$ cat src/rtl/dist2_sorter_pkg.sv
// Shared types and constants for the 4-input distance sorter stream wrapper.
package dist2_sorter_pkg;

  typedef enum logic [1:0] {
    COLLECT = 2'd0,
    SORT    = 2'd1,
    OUTPUT  = 2'd2
  } sorter_state_e;

  localparam int FRAME_SLOTS = 4;
  localparam int COUNT_W     = 3;
  localparam int PAD_MAX_W   = 64;

  // Padding sorts after every real sample, so it is the largest unsigned value.
  function automatic logic [PAD_MAX_W-1:0] pad_value(input int width);
    logic [PAD_MAX_W-1:0] v;
    v = {PAD_MAX_W{1'b1}} >> (PAD_MAX_W - width);
    return v;
  endfunction

endpackage

$ cat src/rtl/dist4_slot_buffer.sv
// Four-slot frame register file: writes samples in arrival order, counts them,
// and reloads every slot to the PAD value on clear or reset.
module dist4_slot_buffer
  import dist2_sorter_pkg::*;
#(
  parameter int WIDTH = 16
) (
  input  logic                                  clk,
  input  logic                                  rst_n,
  input  logic                                  wr_en_i,
  input  logic [WIDTH-1:0]                      wr_data_i,
  input  logic                                  clr_i,
  output logic [FRAME_SLOTS-1:0][WIDTH-1:0]     slots_o,
  output logic [COUNT_W-1:0]                    count_o
);

  localparam logic [PAD_MAX_W-1:0] PAD_WIDE = pad_value(WIDTH);
  localparam logic [WIDTH-1:0]     PAD      = PAD_WIDE[WIDTH-1:0];

  logic [COUNT_W-1:0] count_q, count_d;
  logic               can_write;

  assign can_write = wr_en_i && (count_q < COUNT_W'(FRAME_SLOTS));

  generate
    for (genvar gi = 0; gi < FRAME_SLOTS; gi++) begin : g_slot
      logic [WIDTH-1:0] slot_q, slot_d;

      always_comb begin
        slot_d = slot_q;
        if (clr_i) begin
          slot_d = PAD;
        end else if (can_write && (count_q == COUNT_W'(gi))) begin
          slot_d = wr_data_i;
        end
      end

      always_ff @(posedge clk or negedge rst_n) begin
        if (!rst_n) begin
          slot_q <= PAD;
        end else begin
          slot_q <= slot_d;
        end
      end

      assign slots_o[gi] = slot_q;
    end
  endgenerate

  always_comb begin
    count_d = count_q;
    if (clr_i) begin
      count_d = '0;
    end else if (can_write) begin
      count_d = count_q + COUNT_W'(1);
    end
  end

  always_ff @(posedge clk or negedge rst_n) begin
    if (!rst_n) begin
      count_q <= '0;
    end else begin
      count_q <= count_d;
    end
  end

  assign count_o = count_q;

endmodule

$ cat src/rtl/dist4_frame_sorter_ctrl.sv
// Stream wrapper around an external 4-input sorting network: collects a frame,
// holds it on sort_a for one cycle, registers sort_y and hands it downstream.
// Optional idle timeout for partial frames: define DIST4_FRAME_SORTER_TIMEOUT_EN.
module dist4_frame_sorter_ctrl
  import dist2_sorter_pkg::*;
#(
  parameter int WIDTH          = 16,
  parameter int TIMEOUT_CYCLES = 255
) (
  input  logic               clk,
  input  logic               rst_n,
  input  logic               in_valid,
  output logic               in_ready,
  input  logic [WIDTH-1:0]   in_data,
  input  logic               in_last,
  output logic [WIDTH-1:0]   sort_a0,
  output logic [WIDTH-1:0]   sort_a1,
  output logic [WIDTH-1:0]   sort_a2,
  output logic [WIDTH-1:0]   sort_a3,
  input  logic [WIDTH-1:0]   sort_y0,
  input  logic [WIDTH-1:0]   sort_y1,
  input  logic [WIDTH-1:0]   sort_y2,
  input  logic [WIDTH-1:0]   sort_y3,
  output logic               out_valid,
  input  logic               out_ready,
  output logic [WIDTH-1:0]   out_d0,
  output logic [WIDTH-1:0]   out_d1,
  output logic [WIDTH-1:0]   out_d2,
  output logic [WIDTH-1:0]   out_d3,
  output logic [2:0]         out_count
);

  if (TIMEOUT_CYCLES < 1 || TIMEOUT_CYCLES > 65535) begin : g_bad_timeout
    $error("TIMEOUT_CYCLES out of range 1..65535");
  end

  sorter_state_e                    state_q, state_d;
  logic                             accept;
  logic                             close_frame;
  logic                             timeout_hit;
  logic                             buf_wr;
  logic                             buf_clr;
  logic                             capture;
  logic [FRAME_SLOTS-1:0][WIDTH-1:0] slots;
  logic [COUNT_W-1:0]               count;
  logic [FRAME_SLOTS-1:0][WIDTH-1:0] out_q;
  logic [COUNT_W-1:0]               out_count_q;

  // Gating with rst_n keeps in_ready low for the whole reset assertion.
  assign in_ready = rst_n && (state_q == COLLECT);
  assign accept   = in_valid && in_ready;

  dist4_slot_buffer #(
    .WIDTH (WIDTH)
  ) u_slot_buffer (
    .clk       (clk),
    .rst_n     (rst_n),
    .wr_en_i   (buf_wr),
    .wr_data_i (in_data),
    .clr_i     (buf_clr),
    .slots_o   (slots),
    .count_o   (count)
  );

`ifdef DIST4_FRAME_SORTER_TIMEOUT_EN
  logic [15:0] idle_q, idle_d;

  always_comb begin
    idle_d = idle_q;
    if ((state_q != COLLECT) || (count == '0) || accept) begin
      idle_d = '0;
    end else begin
      idle_d = idle_q + 16'd1;
    end
  end

  always_ff @(posedge clk or negedge rst_n) begin
    if (!rst_n) begin
      idle_q <= '0;
    end else begin
      idle_q <= idle_d;
    end
  end

  // Fires in the TIMEOUT_CYCLES-th idle cycle; an accept in that cycle joins the frame.
  assign timeout_hit = (state_q == COLLECT) && (count != '0) &&
                       (({1'b0, idle_q} + 17'd1) >= 17'(TIMEOUT_CYCLES));
`else
  assign timeout_hit = 1'b0;
`endif

  assign close_frame = (accept && (in_last || (count == COUNT_W'(FRAME_SLOTS - 1)))) ||
                       timeout_hit;

  always_comb begin
    state_d = state_q;
    buf_wr  = 1'b0;
    buf_clr = 1'b0;
    capture = 1'b0;
    case (state_q)
      COLLECT: begin
        buf_wr = accept;
        if (close_frame) begin
          state_d = SORT;
        end
      end
      SORT: begin
        capture = 1'b1;
        state_d = OUTPUT;
      end
      OUTPUT: begin
        if (out_ready) begin
          buf_clr = 1'b1;
          state_d = COLLECT;
        end
      end
      default: state_d = COLLECT;
    endcase
  end

  always_ff @(posedge clk or negedge rst_n) begin
    if (!rst_n) begin
      state_q     <= COLLECT;
      out_q       <= '0;
      out_count_q <= '0;
    end else begin
      state_q <= state_d;
      if (capture) begin
        out_q       <= {sort_y3, sort_y2, sort_y1, sort_y0};
        out_count_q <= count;
      end
    end
  end

  assign sort_a0   = slots[0];
  assign sort_a1   = slots[1];
  assign sort_a2   = slots[2];
  assign sort_a3   = slots[3];
  assign out_valid = (state_q == OUTPUT);
  assign out_d0    = out_q[0];
  assign out_d1    = out_q[1];
  assign out_d2    = out_q[2];
  assign out_d3    = out_q[3];
  assign out_count = out_count_q;

endmodule

$ cat config.mk
export PLATFORM = asap7
export DESIGN_NAME = dist4_frame_sorter_ctrl
export DESIGN_NICKNAME = d
export VERILOG_FILES = /design/src/rtl/dist2_sorter_pkg.sv /design/src/rtl/dist4_slot_buffer.sv /design/src/rtl/dist4_frame_sorter_ctrl.sv
export SDC_FILE = /design/constraint.sdc
export NUM_CORES = 1
export LEC_CHECK = 0
export CORE_AREA = 1 1 17.7 17.9
export CORNER = BC
export DETAILED_ROUTE_END_ITERATION = 8
export DIE_AREA = 0 0 18.7 18.9
export DONT_BUFFER_PORTS = 1
export GPL_ROUTABILITY_DRIVEN = 0
export MAX_ROUTING_LAYER = M5
export SKIP_CTS_REPAIR_TIMING = 1
export SKIP_LAST_GASP = 1
export SYNTH_ARGS = -nofsm -noshare
export SYNTH_HDL_FRONTEND = slang
export SYNTH_HIERARCHICAL = 1
export SYNTH_MINIMUM_KEEP_SIZE = 0
export SYNTH_SLANG_ARGS = --single-unit
export TNS_END_PERCENT = 1
$ cat constraint.sdc
# times in ps, capacitances in fF
create_clock -name clk -period 260 [get_ports clk]
set_input_delay 13 -clock clk [delete_from_list [all_inputs] [get_ports clk]]
set_output_delay 13 -clock clk [all_outputs]
set_load 0.5 [all_outputs]
Word level (Yosys, flattened, before mapping)
Cells that the tools add are included.
W data, S select, Z words.
{"block": "op_classes", "addsub": 1, "order_cmp": 1, "n_eq_ne": 7, "mux": 17, "reduce_logical": 17}
{"operator": "$mux W16", "n": 8}
{"operator": "$reduce_bool A2 Y1", "n": 5}
{"operator": "$logic_and A1 B1 Y1", "n": 8}
{"operator": "$eq A3 B2 Y1 const B", "n": 2}
{"operator": "$mux W3", "n": 2}
{"operator": "$pmux W2 S3", "n": 1}
{"operator": "$mux W1", "n": 4}
{"operator": "$mux W2", "n": 2}
{"operator": "$ne A2 B1 Y1 const B", "n": 2}
{"operator": "$add A3 B1 Y3 const B", "n": 1}
{"operator": "$eq A3 B1 Y1 const B", "n": 1}
{"operator": "$logic_not A3 Y1", "n": 1}
{"operator": "$lt A3 B3 Y1 const B", "n": 1}
{"operator": "$eq A2 B1 Y1 const B", "n": 1}
{"operator": "$eq A2 B2 Y1 const B", "n": 1}
{"operator": "$logic_not A2 Y1", "n": 1}
{"operator": "$reduce_and A2 Y1", "n": 1}
{"operator": "$logic_or A1 B1 Y1", "n": 1}
{"block": "word_totals", "regBits": 136, "input_bits": 85, "out_inout_bits": 133, "elab_cells": 54}

Depth between registers and ports, before layout
Gate-level depths: netlist of the first run.
{"block": "logic_depth", "word_depth": 8, "depth_mapped": 8, "depth_no_buf": 5}

Modules after synthesis
Netlist of the first run, hierarchy kept.
{"module": "dist4_slot_buffer", "n_inst": 1, "cells_per_inst": 374, "area_per_inst_um2": 51.642, "seq_area_each_um2": 25.398}
{"module": "dist4_frame_sorter_ctrl", "n_inst": 1, "cells_per_inst": 305, "area_per_inst_um2": 44.673, "seq_area_each_um2": 26.157}

Least setup slack after synthesis of the first run
No wires, ideal clock.
{"block": "synth_path", "path_type": "reg2reg", "start": "register state_q[1]", "end": "register u_slot_buffer.g_slot[2].slot_q[11]", "setup_time_ps": 14.7, "arrival_ps": 186.3, "required_time_ps": 245.3, "setup_slack_ps": 59.0, "path_stages_with_launch": 9, "n_path_buf": 4, "synth_period_minus_slack_ps": 201.0, "cell_sequence": "DFFASRHQNx1 > BUFx6f > BUFx2 > INVx1 > AND3x1 > BUFx2 > BUFx2 > OR5x1 > OA21x2"}
{"block": "synth_between", "elab_cells_between_ends": 10, "classes_between": "eq/ne: 1; mux: 3; reduce/logical: 6"}
{"element": "from (decl)", "line": "dist4_frame_sorter_ctrl.sv:37", "source": "sorter_state_e state_q, state_d;"}
{"element": "from (signal assigned)", "line": "dist4_frame_sorter_ctrl.sv:127", "source": "state_q <= state_d;"}
{"element": "$eq A2 B2 Y1 (*)", "line": "dist4_frame_sorter_ctrl.sv:100", "source": "case (state_q)"}
{"element": "$mux W1 (*)", "line": "dist4_frame_sorter_ctrl.sv:100"}
{"element": "named net buf_clr", "line": "dist4_frame_sorter_ctrl.sv:42", "source": "logic buf_clr;"}
{"element": "$mux W16 or $reduce_bool A2 Y1 (tied branches)"}
{"element": "to (signal assigned)", "line": "dist4_slot_buffer.sv:42", "source": "slot_q <= slot_d;"}
{"element": "to (decl)", "line": "dist4_slot_buffer.sv:27", "source": "logic [WIDTH-1:0] slot_q, slot_d;"}
The timed path passes the listed nets; every way through them passes the cells marked *.
A chain may end at the register's enable or synchronous reset.

Final worst setup path of the first run
{"block": "layout_path", "start": "register state_q[0]", "end": "register out_q (netlist bit out_d2[2])"}
{"block": "layout_between", "elab_chain_len": 2}
{"element": "$eq A2 B1 Y1", "line": "dist4_frame_sorter_ctrl.sv:100"}
{"element": "$mux W1", "line": "dist4_frame_sorter_ctrl.sv:100"}
{"element": "to (signal assigned)", "line": "dist4_frame_sorter_ctrl.sv:129", "source": "out_q <= {sort_y3, sort_y2, sort_y1, sort_y0};"}
{"element": "to (decl)", "line": "dist4_frame_sorter_ctrl.sv:46", "source": "logic [FRAME_SLOTS-1:0][WIDTH-1:0] out_q;"}
Every way passes these cells.

==> reports/metrics.yaml, run 1 <==
run_status:
  status: "finished with violations"
  violations: "negative hold slack, max-slew violations"
routing:
  drc: 0
  viasPerCell: 6.70
  vias: 7478
  wl_per_cell_um: 2.27
  firstDrtPassIters: 4
  drt_iter0_drc: 150
  wirelength_mm: 2.53
  ant_nets: 0
layout:
  layout-drive-gt1-share: 0.360
  finalCoreUtilization: 0.435
  mostFrequentLayoutCells: "BUFx2 (188), INVx1 (136), DFFASRHQNx1 (136), TIEHIx1 (136), AND3x1 (70)"
  fin_area_um2: 121
  final_common_cell: "BUFx2"
  fin_nets: 1064
  antenna_cells: 0
  nFillCells: 1363
  syn2layout_area_growth_pct: 25.7
clocking:
  clockBufferDepth: 2
  path_clk_slew_ps: 12
  clock_latency_ps: 63
  cts.sinks: 136
  cts_tree: "done"
  htree_num_levels: 4
  root_buffer: "BUFx4"
  numCtsBuffers: 17
synth:
  synth.avg_cell_area_um2: 0.142
  async_reset_ff_frac: 1.00
  ys.flop_type: "DFFASRHQNx1"
  yosysWarnings: 33
  seq_area_frac_synth: 0.535
  netlist_area_um2: 96.3
  synth_seq_cells: 136
  yosysUniqueCellTypes: 25
  synth_cells: 679
critical_path:
  start_kind: "register"
  cp_common_cell: "BUFx2"
  required_ps: 307
  worst-path-max-fanout: 68
  rrSetupSlack_ps: 30
  slowest_delay_ps: 54
  cp-end-kind: "register"
  worstSetupPathType: "reg2reg"
  critPathBufInv: 4
  slowest_stage: "DFFASRHQNx1"
  crit_chain: "INVx3, BUFx3, AND3x1, BUFx2, AO21x1, BUFx2"
  cp.arrival_ps: 277
  cp_top_family: "buffers and inverters"
power_and_ir_drop:
  p_int_mw: 2.47
  ir_drop_uv: 14600
  switchingPower_mw: 1.19
  switching_share: 0.325
  p_clk_frac: 0.219
  power.leakage_nw: 61.7
  p_seq_frac: 0.423
  power.density_nw_per_um2: 30200
  pwr-share-comb: 0.359
floorplanning:
  die_h_um: 18.9
  ios: 218
  initial_utilization: 0.346
  dieWidth_um: 18.7
  rows: 62
  die_area_um2: 353
  core_um2: 278
global_route:
  gr-total-overflow: 0
  grt_pass1_wl_mm: 3.43
  grt_util_m4: 0.0263
  grt_pass1_vias: 5766
  use_m3: 0.139
  grt_start_max_net_pins: 138
  track_usage: 0.102
  use_m2: 0.179
  busiest_layer: "M2"
sta:
  fin_crit_sh: 0.886
  hold_viol: 126
  max_freq_ghz: 4.34
  fin_skew_ps: 4.67
  tns_ps: 0
  worstMarginPinSlew_ps: 381
  timing.final.crit_period_ps: 230
  setup_viol: 0
  slew_violations: 82
  slew_headroom: -0.191
  rsz0062_at_grt: "no"
  whs_ps: -37.0
place:
  hpwl_mm: 1.56
  io_buffers: 0
  place_area_um2: 102
run:
  cap_violations: 0
worst_hold_path:
  hold_class: "in2reg"
## area by class of cell
class                           count  area [um^2]  area share
Sequential cell                   136         51.6       0.426
Multi-Input combinational cell    347         33.5       0.277
Timing Repair Buffer              202         15.2       0.126
Inverter                          139         6.17      0.0510
Tie cell                          136         5.95      0.0492
Clock buffer                       20         3.91      0.0323
Tap cell                          124         3.62      0.0299
Clock inverter                     12         1.08     0.00891
## metrics by stage
step / worst slack [ps] / cells / hold WS [ps] / power, mW
after floorplan: 59.0 / 813 / -12.8 / 2.50
after global placement: 38.9 / 896 / 9.12 / 2.62
after detailed placement: 40.2 / 896 / 5.59 / 2.62
after CTS: 40.8 / 928 / -64.3 / 3.42
after global routing: 28.1 / 1116 / -40.0 / 3.77
final: 29.6 / 1116 / -37.0 / 3.65
## synth_stat cells (3+ instances only)
library cell,n,area [um^2]
BUFx2,33,2.41
AO21x1,38,3.32
DFFASRHQNx1,136,51.6
OR5x1,48,5.60
OR3x2,14,1.43
AND4x2,3,0.350
INVx1,137,5.99
BUFx3,10,0.875
AO21x2,29,2.96
AND3x1,70,6.12
AND2x2,18,1.57
BUFx6f,10,1.46
NAND2x1,51,4.46
NOR2x1,16,1.40
OA21x2,52,5.31
OR3x1,3,0.262
## registers in the layout, indices dropped and copies added (netlist names)
| register | flops |
|---|---|
| out_d2 | 16 |
| state_q | 2 |
| out_d1 | 16 |
| out_d3 | 16 |
| out_count | 3 |
| out_d0 | 16 |
| u_slot_buffer/g_slot.slot_q | 64 |
| u_slot_buffer/count_o | 3 |
## power by group through the flow
stage	registers (mW)	clock network [mW]	logic (mW)
after global routing	1.56	0.831	1.38
final	1.54	0.799	1.31
after floorplan	1.51	0	0.992
after detailed placement	1.55	0	1.06
after CTS	1.54	0.808	1.07
after global placement	1.56	0	1.06
## layer usage
| layer | routed length (um) | share of wire |
|---|---|---|
| M6 | 0 | 0 |
| M5 | 180 | 0.071 |
| M4 | 251 | 0.099 |
| M7 | 0 | 0 |
| M3 | 1200 | 0.47 |
| M2 | 897 | 0.35 |
## final timing paths
check,from,endpoint,depth (start not counted)
setup / recovery,state_q[0]$_DFFE_PN0P_,out_d2[2]$_DFFE_PN0P_,6
hold / removal,sort_y2[6],out_d2[6]$_DFFE_PN0P_,2
setup reg to reg,state_q[0]$_DFFE_PN0P_,out_d2[2]$_DFFE_PN0P_,6
hold reg to reg,out_count[2]$_DFFE_PN0P_,out_count[2]$_DFFE_PN0P_,2
max in group asynchronous,rst_n,u_slot_buffer/g_slot[1].slot_q[1]$_DFFE_PN1P_,2
min in group asynchronous,rst_n,u_slot_buffer/g_slot[0].slot_q[9]$_DFFE_PN1P_,2
## cells by family after synthesis
logic type | synth area share
simple gates | 0.226
xor+xnor | 0.00167
other cells | 0.000908
buf+inv | 0.116
compound gates | 0.120
flops | 0.535
Note: power is estimated with default switching activity, not from simulation.
==> run 2, diff against run 1 <==
Settings changed: CORE_AREA 1 1 17.7 17.9 to 1 1 21 15.2, DIE_AREA 0 0 18.7 18.9 to 0 0 22 16.2.
==> run 2 against run 1 <==
Global-route usage is 0.73 points higher. Largest power group unchanged. Sequential cell count is the same. Die area up 0.84%. Final cell count is 2.2% lower. Critical path type unchanged. Clock-buffer cell count is 3 higher. Power grew 1.8%. Clock power is 8.9% higher. Routed wire length rose by 6.1%. Final area is 0.16% lower. The flow finishes with violations (negative hold slack). Highest routed layer unchanged. Via count up 2.7%.
==> reports/metrics.yaml, run 2 (same netlist as run 1, synthesis figures left out) <==
run_status:
  status: "finished with violations"
  violations: "negative hold slack"
sta:
  whs_ps: -38.6
  slew_violations: 0
  tns_ps: 0
  rsz0062_at_grt: "no"
  worstMarginPinSlew_ps: 294
  slew_headroom: 0.0801
  fin_skew_ps: 3.80
  hold_viol: 131
  timing.final.crit_period_ps: 228
  setup_viol: 0
  max_freq_ghz: 4.38
  fin_crit_sh: 0.878
  setup_slack_ps: 31.7
place:
  pre_cts_ws_ps: 45.1
  io_buffers: 0
  hpwl_mm: 1.67
  place_area_um2: 102
layout:
  syn2layout_area_growth_pct: 25.5
  fin_area_um2: 121
  largest_reg_flops: 64
  regMostFlops: "u_slot_buffer/g_slot.slot_q"
  antenna_cells: 0
  layout-drive-gt1-share: 0.357
  final_common_cell: "BUFx2"
  mostFrequentLayoutCells: "BUFx2 (182), INVx1 (136), DFFASRHQNx1 (136), TIEHIx1 (136), AND3x1 (70)"
  fin_nets: 1061
routing:
  drt_iter0_drc: 228
  ant_nets: 0
  m4_length_um: 287
  wl_per_cell_um: 2.46
  m2_length_mm: 1.05
  firstDrtPassIters: 4
  drc: 0
  wirelength_mm: 2.68
  dr_wl_m3_mm: 1.19
  viasPerCell: 7.03
  vias: 7677
run:
  cap_violations: 0
clocking:
  cts.sinks: 136
  root_buffer: "BUFx4"
  clockBufferDepth: 2
  htree_num_levels: 4
  numCtsBuffers: 17
  clock_latency_ps: 62
  path_clk_slew_ps: 12
  cts_tree: "done"
global_route:
  gr-total-overflow: 0
  track_usage: 0.109
  grt_pass1_vias: 5867
  grt_pass1_wl_mm: 3.66
  grt_start_max_net_pins: 138
power_and_ir_drop:
  p_clk_frac: 0.234
  p_int_mw: 2.54
  ir_drop_uv: 6520
  pwr-share-comb: 0.353
  switchingPower_mw: 1.19
  power.leakage_nw: 62.5
  p_seq_frac: 0.413
  power.density_nw_per_um2: 30800
  switching_share: 0.319
critical_path:
  worstSetupPathType: "reg2reg"
  rrSetupSlack_ps: 32
  required_ps: 307
  cp.arrival_ps: 275
  start_kind: "register"
  worst-path-max-fanout: 64
  cp-end-kind: "register"
floorplanning:
  dieWidth_um: 22
  initial_utilization: 0.344
  ios: 218
  core_um2: 280
  rows: 52
  die_area_um2: 356
  die_h_um: 16.2
worst_hold_path:
  hold_class: "in2reg"
[run 2: cell count changes in the layout (fill, tap and decap cells not counted)]
cell	delta
BUFx6f	+3
BUFx12	+3
BUFx2	-6
INVx4	-1
BUFx3	-1
INVx5	-3
BUFx8	+1
[run 2: layer usage]
layer,share of wire,global-route usage
M2,0.39,0.208
M3,0.44,0.138
M4,0.11,0.0391
M5,0.059,0.0345
M6,0,-
M7,0,-
[run 2: layout make-up]
type | instances | area [um^2]
Clock buffer | 23 | 4.71
Clock inverter | 8 | 0.685
Fill cell | 1387 | 159
Inverter | 139 | 6.17
Multi-Input combinational cell | 347 | 33.5
Sequential cell | 136 | 51.6
Tap cell | 104 | 3.03
Tie cell | 136 | 5.95
Timing Repair Buffer | 199 | 15.2
[run 2: path summary, 6_finish.rpt]
path                                   startpoint                                             to  cells after the start
max in group asynchronous                   rst_n  u_slot_buffer/g_slot[3].slot_q[7]$_DFFE_PN1P_                      5
max reg2reg                state_q[1]$_DFFE_PN0P_  u_slot_buffer/g_slot[3].slot_q[1]$_DFFE_PN1P_                      5
min reg2reg                out_d2[11]$_DFFE_PN0P_                         out_d2[11]$_DFFE_PN0P_                      2
min in group asynchronous                   rst_n  u_slot_buffer/g_slot[3].slot_q[4]$_DFFE_PN1P_                      5
max                        state_q[1]$_DFFE_PN0P_  u_slot_buffer/g_slot[3].slot_q[1]$_DFFE_PN1P_                      5
min                                   sort_y2[11]                         out_d2[11]$_DFFE_PN0P_                      2
[run 2: power by group through the flow]
stage          clock (mW)  combinational, mW  sequential, mW
2_1_floorplan           0              0.992            1.51
3_3_place_gp            0               1.08            1.55
3_5_place_dp            0               1.08            1.54
4_1_cts             0.879               1.09            1.53
5_1_grt             0.902               1.39            1.56
6_report            0.870               1.31            1.54
[run 2: critical path: stages (launching register included)]
cell,delay (ps)
DFFASRHQNx1,57
INVx1,15
AND3x1,24
BUFx3,42
OR5x1,33
OA21x2,16
[run 2: stage by stage]
stage	cells	util	hold slack [ps]	power [mW]
2_1_floorplan	813	-	-12.8	2.50
3_3_place_gp	878	0.365	4.43	2.63
3_5_place_dp	878	0.365	4.15	2.63
4_1_cts	909	0.384	-68.7	3.50
5_1_grt	1092	0.432	-41.6	3.85
6_report	1092	0.432	-38.6	3.72
==> run 3, diff against run 2 <==
Settings changed: CAP_MARGIN set to 20, CORE_AREA 1 1 21 15.2 to 1 1 16.1 11.8, DIE_AREA 0 0 22 16.2 to 0 0 17.1 12.8, PLACE_DENSITY set to 0.8, SYNTH_HIERARCHICAL 1 to not set, SYNTH_MINIMUM_KEEP_SIZE 0 to not set.
==> run 3 against run 2 <==
The flow finishes with violations (negative hold slack, max-slew violations). Core utilization increased by 32 points. First-iteration DRC count increased by 6.1%. Critical path depth increased by 1. Non-clock buffer count decreased by 14. Largest cell class unchanged.
==> reports/metrics.yaml, run 3 <==
layout:
  antenna_cells: 0
  layout-drive-gt1-share: 0.321
  regMostFlops: "u_slot_buffer.g_slot.slot_q"
  syn2layout_area_growth_pct: 22.6
  mostFrequentLayoutCells: "BUFx2 (166), INVx1 (137), DFFASRHQNx1 (136), TIEHIx1 (136), AO21x1 (70)"
  finalNonFillerCells: 988
  final_common_cell: "BUFx2"
  largest_reg_flops: 64
  fin_nets: 984
worst_hold_path:
  hold_path_depth: 2
  hold_class: "in2reg"
  hold_start: "in_data[14]"
synth:
  synth_cells: 618
  yosysUniqueCellTypes: 25
  synthSimpleGateAreaFrac: 0.146
  synth-compound-area-share: 0.216
  synth_xor_area_frac: 0.00164
  synth_seq_cells: 136
  synth.most_common_cell: "INVx1"
  async_reset_ff_frac: 1.00
  synth_fa_ha_area_frac: 0
  synth_area_leaders: "DFFASRHQNx1 (53%), AO211x2 (11%), AO21x1 (6.3%), INVx1 (6.1%), AND3x1 (6.0%)"
  synth_top_area_frac: 0.526
  seq_area_frac_synth: 0.526
  synth_top_area_cell: "DFFASRHQNx1"
  netlist_area_um2: 97.9
  yosysWarnings: 1
  synth.avg_cell_area_um2: 0.158
  ys.flop_type: "DFFASRHQNx1"
  ys_top_cells_by_count: "INVx1 (137), DFFASRHQNx1 (136), AO21x1 (70), AND3x1 (67), BUFx2 (47)"
  synth_comb_area_leader: "compound AO/OA/AOI/OAI gates"
floorplanning:
  die_h_um: 12.8
  dieWidth_um: 17.1
  core_um2: 159
  die_area_um2: 219
  initial_utilization: 0.617
  ios: 218
  rows: 39
critical_path:
  r2r_start: "state_q[1]$_DFFE_PN0P_"
  worstSetupPathType: "reg2reg"
  crit_chain: "BUFx3, BUFx3, AND3x1, BUFx2, AO21x1, BUFx2"
  cp.arrival_ps: 296
  r2r_cells: 6
  cp-end-kind: "register"
  start_kind: "register"
  slowest_delay_ps: 58
  startpoint: "state_q[1]$_DFFE_PN0P_"
  required_ps: 306
  slowest_stage: "DFFASRHQNx1"
  worst-path-max-fanout: 52
clocking:
  htree_num_levels: 4
  root_buffer: "BUFx4"
  numCtsBuffers: 17
  clock_latency_ps: 61
  cts_tree: "done"
  cts.sinks: 136
  clockBufferDepth: 2
  path_clk_slew_ps: 13
global_route:
  grt_pass1_vias: 5808
  track_usage: 0.153
  gr-total-overflow: 0
  grt_start_max_net_pins: 156
  grt_pass1_wl_mm: 3.23
routing:
  wl_per_cell_um: 2.45
  wirelength_mm: 2.42
  vias: 7368
  ant_nets: 0
  viasPerCell: 7.46
  drc: 0
  drt_iter0_drc: 242
  firstDrtPassIters: 4
power_and_ir_drop:
  power_mw: 3.67
  power.leakage_nw: 53.6
  power.density_nw_per_um2: 30600
  ir_drop_uv: 13100
sta:
  rsz0062_at_grt: "no"
  tns_ps: 0
  slew_violations: 48
  whs_ps: -38.0
  timing.final.crit_period_ps: 249
  setup_viol: 0
  fin_skew_ps: 3.85
  slew_headroom: -0.172
  fin_crit_sh: 0.959
  worstMarginPinSlew_ps: 375
  hold_viol: 112
  max_freq_ghz: 4.01
place:
  dp_cells: 791
  hpwl_mm: 1.57
  io_buffers: 0
run_status:
  status: "finished with violations"
  violations: "negative hold slack, max-slew violations"
run:
  cap_violations: 0
[run 3: worst paths after layout]
path / end / slack [ps]
worst max-delay path: out_d3[7]$_DFFE_PN0P_ / 11
worst min-delay path: u_slot_buffer.g_slot[1].slot_q[14]$_DFFE_PN1P_ / -38
worst min register to register: out_count[2]$_DFFE_PN0P_ / 40
max in group asynchronous: u_slot_buffer.g_slot[2].slot_q[11]$_DFFE_PN1P_ / 74
min in group asynchronous: u_slot_buffer.g_slot[0].slot_q[4]$_DFFE_PN1P_ / 13
worst max register to register: out_d3[7]$_DFFE_PN0P_ / 11
[run 3: cell type report]
| class | instances | area [um^2] |
|---|---|---|
| flip-flops and latches | 136 | 51.6 |
| fillers | 666 | 38.6 |
| multi-input cells | 286 | 35.6 |
| repair buffers | 185 | 14.1 |
| inverters | 137 | 5.99 |
| tie cells | 136 | 5.95 |
| clock buffers | 18 | 3.54 |
| well taps | 78 | 2.27 |
| clock inverters | 12 | 0.948 |
[run 3: report_power, final]
| group | switching [mW] | leakage, nW | internal [mW] |
|---|---|---|---|
| Sequential | 0.143 | 16.3 | 1.36 |
| Clock | 0.325 | 4.03 | 0.405 |
| Combinational | 0.745 | 33.3 | 0.688 |
| Total | 1.21 | 53.6 | 2.46 |
[run 3: layer usage]
| metal | track usage | routed length, um | vias to the layer above |
|---|---|---|---|
| M6 | - | 0 | 0 |
| M1 | - | - | 2526 |
| M4 | 0.0603 | 418 | 197 |
| M7 | - | 0 | - |
| M3 | 0.206 | 1110 | 819 |
| M2 | 0.264 | 711 | 3826 |
| M5 | 0.0558 | 177 | 0 |
[run 3: kinds of logic after synthesis]
| logic type | after synthesis |
|---|---|
| xor gates and xnor gates | 1 |
| DFF | 136 |
| buffers and inverters | 195 |
| AOI/OAI and AO/OA | 139 |
| and+or+nand+nor | 146 |
| other | 1 |
[run 3: worst max-delay path, delay by kind of cell (launching register included)]
family | cells | cell delay (ps)
flip-flops | 1 | 58
buffers and inverters | 4 | 104
AND/OR/NAND/NOR | 1 | 32
AO/OA/AOI/OAI | 1 | 12
[run 3: stage by stage]
step                utilization  area (um^2)  hold slack (ps)  worst slack [ps]
finish                    0.757          120            -38.0              10.7
detailed placement        0.651          103             3.08              53.2
CTS                       0.679          108            -63.3              50.2
global placement          0.651          103             4.64              55.6
floorplan                     -          104            -12.8              73.0
global route              0.757          120            -40.7              12.6
